File: config.mk
export PLATFORM = ihp-sg13g2
export DESIGN_NAME = pmem_arbiter
export DESIGN_NICKNAME = d
export VERILOG_FILES = /design/src/rtl/pmem_arb_pkg.sv /design/src/rtl/pmem_arbiter.sv
export SDC_FILE = /design/constraint.sdc
export NUM_CORES = 1
export LEC_CHECK = 0
export BUFFER_PORTS_ARGS = -buffer_cell sg13g2_buf_2
export CAP_MARGIN = 30
export CORE_AREA = 20 20 448 451
export CTS_BUF_LIST = sg13g2_buf_4 sg13g2_buf_8
export CTS_CLUSTER_SIZE = 5
export DETAILED_ROUTE_END_ITERATION = 12
export DIE_AREA = 0 0 468 471
export GPL_ROUTABILITY_DRIVEN = 0
export HOLD_SLACK_MARGIN = 0.05
export PLACE_DENSITY = 0.33
export SLEW_MARGIN = 0
export SYNTH_ARGS = -nofsm -noshare
export SYNTH_HDL_FRONTEND = slang
export SYNTH_SLANG_ARGS = --single-unit
File: constraint.sdc
create_clock -name clk -period 4.26 [get_ports clk]
set_clock_uncertainty 0.15 [all_clocks]
set_input_delay 1.278 -clock clk [delete_from_list [all_inputs] [get_ports clk]]
set_output_delay 1.278 -clock clk [all_outputs]
set_load 0.01 [all_outputs]
File: src/rtl/pmem_arb_pkg.sv
// rtl/pmem_arb_pkg.sv - shared types and default widths for the physical-memory arbiter
package pmem_arb_pkg;

  localparam int LINE_W_DEF = 256;
  localparam int ADDR_W_DEF = 32;

  typedef enum logic [1:0] {IDLE, SERVE_I, SERVE_D, DONE} arb_state_t;
  typedef enum logic {REQ_I, REQ_D} requester_t;

endpackage

File: src/rtl/pmem_arbiter.sv
// rtl/pmem_arbiter.sv - round-robin sharing of one line-wide pmem port between I-cache and D-cache
module pmem_arbiter
  import pmem_arb_pkg::*;
#(
  parameter int LINE_W = LINE_W_DEF,
  parameter int ADDR_W = ADDR_W_DEF
) (
  input  logic              clk,
  input  logic              rst_n,
  input  logic              i_pmem_read,
  input  logic [ADDR_W-1:0] i_pmem_address,
  output logic [LINE_W-1:0] i_pmem_rdata,
  output logic              i_pmem_resp,
  input  logic              d_pmem_read,
  input  logic              d_pmem_write,
  input  logic [ADDR_W-1:0] d_pmem_address,
  input  logic [LINE_W-1:0] d_pmem_wdata,
  output logic [LINE_W-1:0] d_pmem_rdata,
  output logic              d_pmem_resp,
  output logic              pmem_read,
  output logic              pmem_write,
  output logic [ADDR_W-1:0] pmem_address,
  output logic [LINE_W-1:0] pmem_wdata,
  input  logic [LINE_W-1:0] pmem_rdata,
  input  logic              pmem_resp
);

  arb_state_t state;
  requester_t last_grant;
  logic       i_req;
  logic       d_req;
  logic       serve_i;
  logic       serve_d;

  assign i_req   = i_pmem_read;
  assign d_req   = d_pmem_read | d_pmem_write;
  assign serve_i = (state == SERVE_I);
  assign serve_d = (state == SERVE_D);

  // On a tie the requester that did not win last time gets the port.
  always_ff @(posedge clk or negedge rst_n) begin
    if (!rst_n) begin
      state      <= IDLE;
      last_grant <= REQ_I;
    end else begin
      case (state)
        IDLE: begin
          if (i_req && (!d_req || last_grant == REQ_D)) begin
            state      <= SERVE_I;
            last_grant <= REQ_I;
          end else if (d_req) begin
            state      <= SERVE_D;
            last_grant <= REQ_D;
          end
        end
        SERVE_I: if (pmem_resp) state <= DONE;
        SERVE_D: if (pmem_resp) state <= DONE;
        DONE:    state <= IDLE;
        default: state <= IDLE;
      endcase
    end
  end

  always_comb begin
    pmem_read    = serve_i | (serve_d & d_pmem_read & ~d_pmem_write);
    pmem_write   = serve_d & d_pmem_write;
    pmem_address = '0;
    pmem_wdata   = '0;
    if (serve_i) begin
      pmem_address = i_pmem_address;
    end else if (serve_d) begin
      pmem_address = d_pmem_address;
      pmem_wdata   = d_pmem_wdata;
    end
  end

  // Responses reach only the granted cache; stray pmem_resp elsewhere is dropped.
  always_comb begin
    i_pmem_resp  = serve_i & pmem_resp;
    d_pmem_resp  = serve_d & pmem_resp;
    i_pmem_rdata = i_pmem_resp ? pmem_rdata : '0;
    d_pmem_rdata = d_pmem_resp ? pmem_rdata : '0;
  end

  a_d_read_write_exclusive: assert property (@(posedge clk) disable iff (!rst_n)
    !(d_pmem_read && d_pmem_write));

  a_i_held_while_served: assert property (@(posedge clk) disable iff (!rst_n)
    (state == SERVE_I) |-> i_pmem_read);

  a_d_held_while_served: assert property (@(posedge clk) disable iff (!rst_n)
    (state == SERVE_D) |-> (d_pmem_read || d_pmem_write));

endmodule

Yosys cells after proc, flatten, opt, wreduce, memory -nomap -nowiden
Cells that the tools add are included.

word-level totals
  register bits after elaboration = 3
  input port bits = 582
  output and inout bits = 804
  logic and storage cells = 35

cells by class
  eq/ne operators = 5
  muxes and demuxes = 12
  bitwise logic cells = 8
  reductions and logical operators = 8

operator list
  cell                  number
  $mux W256             4
  $mux W32              2
  $mux W2               3
  $pmux W2 S3           1
  $and A1 B1 Y1         5
  $eq A2 B2 Y1 const B  2
  $reduce_and A2 Y1     2
  $ne A3 B3 Y1 const B  1
  $eq A2 B1 Y1 const B  1
  $logic_not A2 Y1      1
  $mux W1               2
  $ne A2 B1 Y1 const B  1
  $or A1 B1 Y1          2
  $reduce_bool A2 Y1    1
  $reduce_or A2 Y1      1
  $logic_and A1 B1 Y1   1
  $logic_not A1 Y1      1
  $logic_or A1 B1 Y1    1
  $not A1 Y1            1

Logic depth before layout (Yosys ltp)
Gate-level depths: netlist of run 1.

  depth after elaboration = 6
  depth in mapped cells = 8
  depth with buffers taken out = 3

Worst setup path before layout of run 1
OpenSTA, ideal clock, no wires.

  kind = input port to output port
  start point = input port pmem_resp
  end point = output port i_pmem_rdata[100]
  arrival time = 1.731 ns
  data required time = 2.832 ns
  path slack = 1.101 ns
  stages = 5
  buffers on the path = 3
  cell sequence = and2_1 buf_8 buf_16 buf_16 and2_1

between the ends
  word-level cells in the longest chain between the ends = 2

ends and longest elaborated chain
  element          RTL line            source
  start, declared  pmem_arbiter.sv:25  input logic pmem_resp
  $and A1 B1 Y1    pmem_arbiter.sv:79  i_pmem_resp = serve_i & pmem_resp;
  $mux W256        pmem_arbiter.sv:81  i_pmem_rdata = i_pmem_resp ? pmem_rdata : '0;
  end, declared    pmem_arbiter.sv:12  output logic [LINE_W-1:0] i_pmem_rdata,

Every way passes these cells.

Worst setup path in the final report of run 1
  start point = input port pmem_resp
  end point = output port i_pmem_rdata[152]

The elaborated chain is that of the path after synthesis.

==> impl_metrics.ini, run 1 <==
[status]
outcome = finished clean

[power_and_ir_drop]
ir_worst_vdd_v = 0.00256
p_leak_nw = 10100
p_per_area_nw_per_um2 = 189

[synthesis]
synth_top_area_cell = and2_1
synth_top_area_share_pct = 70.2
syn_area_um2 = 9970
yosysUniqueCellTypes = 18
syn_nets = 1533
ys.warnings.count = 1
ys_ff_latch = 3
ys_seq_area_share_pct = 1.47
synthCells = 951
yosys-top-cells-area = and2_1 (70%), buf_16 (10%), buf_8 (7.8%)
avgSynthCellArea_um2 = 10.5

[die]
taps = 0
die_area_um2 = 220000
core_um2 = 183000
pin_count = 1386
die_h_um = 471
initial_core_util_pct = 5.46
die_w_um = 468
row_count = 113

[timing]
fmax_ghz = 0.249
final.setup.tns_ps = 0
drv_fanout = 0
worstMarginPinSlew_ps = 531
rsz0062_at_grt = false
hold_viol_final = 0
min_period_over_period_pct = 94.2
timing.final.ws_setup_ps = 247
max_slew_margin_pct = 78.8
finalMaxSlewViolations = 0
min_period_ps = 4010
setup_viol = 0

[setup_path]
crit_top_cell = buf_1
worstSetupEndpointType = output port
slowest_stage = and2_1
worstPathRequired_ps = 2830
worstSetupPathType = in -> out
cp_cell_sequence = buf_2 -> and2_1 -> buf_8 -> buf_8 -> buf_1 -> buf_1 -> buf_1 -> and2_1 -> buf_2
critPathArrivalTime_ps = 2580
critical_path.startpoint = pmem_resp
worstReg2RegStart = state[0]$_DFFE_PN0P_
r2r_cells = 5
critPathMaxStageDelay_ps = 310
path_max_fanout = 8
crit_path_start_kind = input port

[layout]
drive_above_1_share_pct = 59.1
area_growth_pct = 121
final_cells = 2417
nets = 2985
layout_commonest_cell = buf_2
final_cell_mix = buf_2 (1399), and2_1 (771), buf_1 (128), inv_1 (35), a22oi_1 (32)

[drt]
via_per_inst = 5.27
drt_pass1_iterations = 5
ant_nets = 0
vias = 12738
drc = 0
wl_per_cell_um = 74.6
drtIter0Drc = 802
finalWirelength_um = 180000

[grt]
antenna_found_initial = 22
grt_max_degree = 9
grt_pass1_vias = 13191
overflow = 0
grt_pass1_wl_um = 212000
grtUsageTotal_pct = 10.1

[cts]
cts_sinks = 3
cts_resized = 0
clk_pin_slew_worst_paths_ps = 20
cts_buffer_depth = 2
cts_max_level = 1
post-cts-setup-buffer-count = 0
cts_tree = built
clkLatencyLatePin_ps = 120
ctsHoldBuffers = 0
numCtsBuffers = 3
root_buffer = buf_8

[worst_hold_path]
min_from = last_grant$_DFFE_PN0P_
holdPathStages = 2
holdCritPathClass = reg -> reg

[flow_run]
maxCapViolations = 0

[placed_design]
io_buffers = 1385
dp.cells = 2398
place_ws_ps = 180
hpwl_um = 173000
[critical path: cells and delay by family]
family,cells,cell delay (ps)
buffers and inverters,7,850
and+or+nand+nor,2,440
[per-layer routing]
metal	wire, um	vias to the layer above	share of wire, %	global-route usage, %
Metal1	-	5723	-	-
Metal5	318	-	0.18	0.155
Metal4	4410	24	2.4	0.786
Metal3	85900	425	48	17.3
Metal2	89600	6566	50	22.5
[metrics by stage]
stage	hold slack, ps	power [W]	util, %	instance area, um2
2_1_floorplan	127	0.00193	-	9970
3_3_place_gp	155	0.00413	11.9	21800
3_5_place_dp	146	0.00410	11.9	21800
4_1_cts	153	0.00418	12.0	21900
5_1_grt	168	0.00443	12.0	22000
6_report	160	0.00415	12.0	22000
[power breakdown]
group / switching [W] / internal [W]
clock: 0.0000132 / 0.0000522
combinational: 0.00239 / 0.00162
sequential: 0.0000105 / 0.0000573
[state kept, by name, summed over array words and instances (netlist names)]
signal / count
state: 2
last_grant: 1
[logic make-up (layout without fill, tap and decap cells)]
kind of cell	count (synthesis)	in the layout	synth area share, %
AO/OA/AOI/OAI	37	37	4.10
AND/OR/NAND/NOR	781	781	71.0
other	0	15	0
buffers and inverters	130	1581	23.4
flip-flops	3	3	1.47
[synth_stat cells]
library cell,count
and2_1,771
inv_1,34
buf_8,33
a22oi_1,32
buf_2,31
buf_16,22
buf_1,8
a21o_1,3
dfrbpq_1,3
nor2_1,3
buf_4,2
nor2b_1,2
or2_1,2
a21oi_1,1
a221oi_1,1
nand2_1,1
nor2b_2,1
nor3_1,1
[area by class of cell]
cell class	instances	area, um2
Fill cell	14232	161000
Timing Repair Buffer	1543	14000
Multi-Input combinational cell	818	7490
Inverter	34	185
Sequential cell	3	147
Antenna cell	15	81.6
Clock buffer	3	70.8
Clock inverter	1	5.44
[final timing paths]
check | slack [ps] | end
hold / removal | 160 | last_grant$_DFFE_PN0P_
hold reg to reg | 160 | last_grant$_DFFE_PN0P_
min in group asynchronous | 1200 | state[0]$_DFFE_PN0P_
max in group asynchronous | 2740 | last_grant$_DFFE_PN0P_
setup reg to reg | 2280 | state[1]$_DFFE_PN0P_
setup / recovery | 250 | i_pmem_rdata[152]
Power figures use the tool's default switching activity.
==> inputs of run 2 (changes only) <==
- CORE_AREA: 20 20 448 451 -> 18 18 459 462
- DIE_AREA: 0 0 468 471 -> 0 0 477 480
- PLACE_DENSITY: 0.33 -> 0.32
==> impl_metrics.ini, run 2 (synthesis gave the netlist of run 1 again) <==
[timing]
drv_fanout = 0
finalMaxSlewViolations = 0
timing.final.ws_setup_ps = 459
max_slew_margin_pct = 84.1
fmax_ghz = 0.263
rsz0062_at_grt = false
min_period_over_period_pct = 89.2
final.setup.tns_ps = 0
min_period_ps = 3800
hold_viol_final = 0
setup_viol = 0
worstMarginPinSlew_ps = 399

[drt]
finalWirelength_um = 175000
vias = 12649
metal3WireLength_um = 79300
wl_per_cell_um = 73.1
ant_nets = 0
drt_pass1_iterations = 5
highest_layer = Metal5
drc = 0
wl_metal2_um = 87900
drtIter0Drc = 921
via_per_inst = 5.27
routed-wl-metal4_um = 6070

[cts]
post-cts-setup-buffer-count = 0
cts_buffer_depth = 2
ctsHoldBuffers = 0
root_buffer = buf_8
cts_resized = 0
clk_pin_slew_worst_paths_ps = 20
clkLatencyLatePin_ps = 120
cts_max_level = 1
numCtsBuffers = 3
cts_tree = built
cts_sinks = 3

[grt]
antenna_found_initial = 22
grt_max_degree = 9
grtUsageTotal_pct = 9.40
overflow = 0
grt_pass1_vias = 13161
grt_pass1_wl_um = 205000

[setup_path]
worstSetupEndpointType = output port
worstPathRequired_ps = 2830
critPathMaxStageDelay_ps = 230
worstSetupPathType = in -> out
crit_path_start_kind = input port
rrSetupSlack_ps = 2660
cp_cell_sequence = buf_2 -> and2_1 -> buf_4 -> buf_1 -> buf_1 -> and2_1 -> buf_2
path_max_fanout = 8
critPathArrivalTime_ps = 2370
slowest_stage = buf_1

[die]
taps = 0
initial_core_util_pct = 5.12
core_um2 = 195000
die_w_um = 477
die_area_um2 = 229000
pin_count = 1386
die_h_um = 480
row_count = 117

[status]
outcome = finished clean

[worst_hold_path]
holdCritPathClass = reg -> reg

[layout]
layout_commonest_cell = buf_2
reg_top3 = state: 2 flops, last_grant: 1 flops
largest_reg_flops = 2
drive_above_1_share_pct = 58.5
area_growth_pct = 117
nets = 2980
regMostFlops = state
final_core_util_pct = 11.1
final_cell_mix = buf_2 (1392), and2_1 (771), buf_1 (140), inv_1 (35), a22oi_1 (32)

[power_and_ir_drop]
ir_worst_vdd_v = 0.00223
p_leak_nw = 10900
p_per_area_nw_per_um2 = 186

[placed_design]
place_ws_ps = 369
io_buffers = 1385
hpwl_um = 169000

[flow_run]
maxCapViolations = 0
[run 2: cell count changes in the layout (fill, tap and decap cells not counted)]
cell       change
buf_1         +12
antennanp     -11
buf_8          -8
buf_2          -7
buf_16         -2
[run 2: worst max-delay path, delay by kind of cell]
family,cells,cell delay (ps)
AND/OR/NAND/NOR,2,340
buffers and inverters,5,740
[run 2: area by class of cell]
cell class                      instances  area [um2]
Clock buffer                            3        70.8
Multi-Input combinational cell        818        7490
Timing Repair Buffer                 1538       13700
Inverter                               34         185
Sequential cell                         3         147
Clock inverter                          1        5.44
Antenna cell                            4        21.8
Fill cell                           15250      173000
[run 2: worst paths after layout]
kind                                        start                      to  cells after the start
min                        last_grant$_DFFE_PN0P_  last_grant$_DFFE_PN0P_                      2
min reg2reg                last_grant$_DFFE_PN0P_  last_grant$_DFFE_PN0P_                      2
max                                     pmem_resp        i_pmem_rdata[35]                      7
min in group asynchronous                   rst_n    state[1]$_DFFE_PN0P_                      1
max in group asynchronous                   rst_n  last_grant$_DFFE_PN0P_                      1
max reg2reg                  state[1]$_DFFE_PN0P_    state[0]$_DFFE_PN0P_                      6
[run 2: per-layer routing]
metal / vias to the layer above / track usage [%]
Metal1: 5704 / -
Metal2: 6453 / 21.6
Metal3: 436 / 15.4
Metal4: 56 / 0.804
Metal5: - / 0.383
[run 2: metrics by stage]
step / power [W] / area (um2) / instances / hold WS (ps)
after floorplan: 0.00193 / 9970 / 951 / 127
after global placement: 0.00404 / 21600 / 2393 / 157
after detailed placement: 0.00400 / 21600 / 2393 / 154
after CTS: 0.00408 / 21600 / 2397 / 161
after global routing: 0.00432 / 21700 / 2401 / 178
final: 0.00403 / 21700 / 2401 / 162
[run 2: report_power, final]
group          internal, W  total (W)  switching (W)
combinational      0.00156    0.00389        0.00233
sequential       0.0000573  0.0000674      0.0000101
clock            0.0000521  0.0000753      0.0000127
==> inputs of run 3 (changes only) <==
- CELL_PAD_IN_SITES_DETAIL_PLACEMENT: not set -> 0
- CELL_PAD_IN_SITES_GLOBAL_PLACEMENT: not set -> 2
- CORE_AREA: 18 18 459 462 -> 18 18 462 465
- DIE_AREA: 0 0 477 480 -> 0 0 480 483
- PLACE_DENSITY: 0.32 -> 0.55
==> impl_metrics.ini, run 3 (synthesis gave the netlist of run 1 again) <==
[status]
outcome = finished clean

[die]
row_count = 118
initial_core_util_pct = 5.04
die_area_um2 = 232000
die_h_um = 483
taps = 0
pin_count = 1386
die_w_um = 480
core_um2 = 198000

[drt]
drc = 0
finalWirelength_um = 181000
ant_nets = 0
via_per_inst = 5.32
drtIter0Drc = 943
wl_per_cell_um = 75.4
vias = 12802
drt_pass1_iterations = 5

[placed_design]
placed_area_um2 = 21600
dp.cells = 2393
io_buffers = 1385
place_ws_ps = 242
hpwl_um = 174000

[power_and_ir_drop]
p_switching_w = 0.00239
comb_power_share_pct = 96.4
pwr-share-seq_pct = 1.7
p_per_area_nw_per_um2 = 188
ir_worst_vdd_v = 0.00297
p_int_w = 0.00168
p_leak_nw = 11000
power_frac_clock_pct = 1.9
swShare_pct = 58.5

[flow_run]
maxCapViolations = 0

[setup_path]
slowest_stage = and2_1
rrSetupSlack_ps = 2440
path_max_fanout = 8
critPathArrivalTime_ps = 2480
cp_cell_sequence = buf_2 -> and2_1 -> buf_8 -> buf_1 -> buf_1 -> and2_1 -> buf_2
worstSetupPathType = in -> out
worstPathRequired_ps = 2830
crit_path_start_kind = input port
worstSetupEndpointType = output port
critPathMaxStageDelay_ps = 340

[worst_hold_path]
holdCritPathClass = reg -> reg

[timing]
fmax_ghz = 0.256
final.setup.tns_ps = 0
min_period_over_period_pct = 91.6
finalMaxSlewViolations = 0
rsz0062_at_grt = false
max_slew_margin_pct = 74.9
setup_viol = 0
hold_viol_final = 0
min_period_ps = 3900
drv_fanout = 0
worstMarginPinSlew_ps = 629
timing.final.ws_setup_ps = 357

[layout]
nets = 2981
multi_input_area_um2 = 7490
area_growth_pct = 118
largest_reg_flops = 2
final_cell_mix = buf_2 (1393), and2_1 (771), buf_1 (138), inv_1 (35), a22oi_1 (32)
regMostFlops = state
drive_above_1_share_pct = 58.6
post-route-cell-area_um2 = 21800
layout_commonest_cell = buf_2
reg_top3 = state: 2 flops, last_grant: 1 flops
seq_area_um2 = 147
final_cells = 2405
fillCellCount = 15503

[cts]
cts_max_level = 1
clkLatencyLatePin_ps = 120
clk_pin_slew_worst_paths_ps = 20
cts_resized = 0
cts_tree = built
root_buffer = buf_8
cts_buffer_depth = 2
cts_sinks = 3
ctsHoldBuffers = 0
numCtsBuffers = 3
post-cts-setup-buffer-count = 0

[grt]
grt_pass1_vias = 13356
grt_max_degree = 10
overflow = 0
grtUsageTotal_pct = 9.60
antenna_found_initial = 26
grt_pass1_wl_um = 212000
-- run 3: changes by cell type in the layout (fill, tap and decap cells not counted), sizes merged --
cell and delta:
buf +1, antennanp +3
-- run 3: final timing paths --
check	from	endpoint	cells after the start
worst max register to register	state[1]$_DFFE_PN0P_	state[0]$_DFFE_PN0P_	6
worst min register to register	last_grant$_DFFE_PN0P_	last_grant$_DFFE_PN0P_	2
min in group asynchronous	rst_n	last_grant$_DFFE_PN0P_	1
worst max-delay path	pmem_resp	i_pmem_rdata[95]	7
max in group asynchronous	rst_n	state[0]$_DFFE_PN0P_	1
worst min-delay path	last_grant$_DFFE_PN0P_	last_grant$_DFFE_PN0P_	2
-- run 3: per-stage QoR --
stage	total power (W)	util [%]	hold WS, ps
2_1_floorplan	0.00193	-	127
3_3_place_gp	0.00407	10.9	162
3_5_place_dp	0.00402	10.9	154
4_1_cts	0.00411	11.0	160
5_1_grt	0.00436	11.0	176
6_report	0.00408	11.0	159
-- run 3: layout make-up --
class                      count  area share, %
timing repair buffer        1539           63.5
sequential                     3          0.675
multi-input combinational    818           34.4
clock buffer                   3          0.325
inverter                      34          0.850
clock inverter                 1         0.0250
antenna                        7          0.175
-- run 3: power groups by stage --
stage / registers (W) / clock network [W] / logic (W)
after floorplan: 0.0000636 / 0 / 0.00186
after global placement: 0.0000690 / 0 / 0.00400
after detailed placement: 0.0000680 / 0 / 0.00396
after CTS: 0.0000679 / 0.0000667 / 0.00397
after global routing: 0.0000694 / 0.0000699 / 0.00422
final: 0.0000683 / 0.0000766 / 0.00394
-- run 3: worst max-delay path, delay by kind of cell --
kind	cells	cell delay [ps]
buffers and inverters	5	710
and+or+nand+nor	2	470
-- run 3: layer usage --
| metal | vias to the layer above | track usage [%] | wire (um) |
|---|---|---|---|
| Metal5 | - | 0.212 | 1350 |
| Metal3 | 483 | 16.6 | 86600 |
| Metal1 | 5706 | - | - |
| Metal4 | 108 | 0.833 | 6610 |
| Metal2 | 6505 | 21.2 | 86700 |
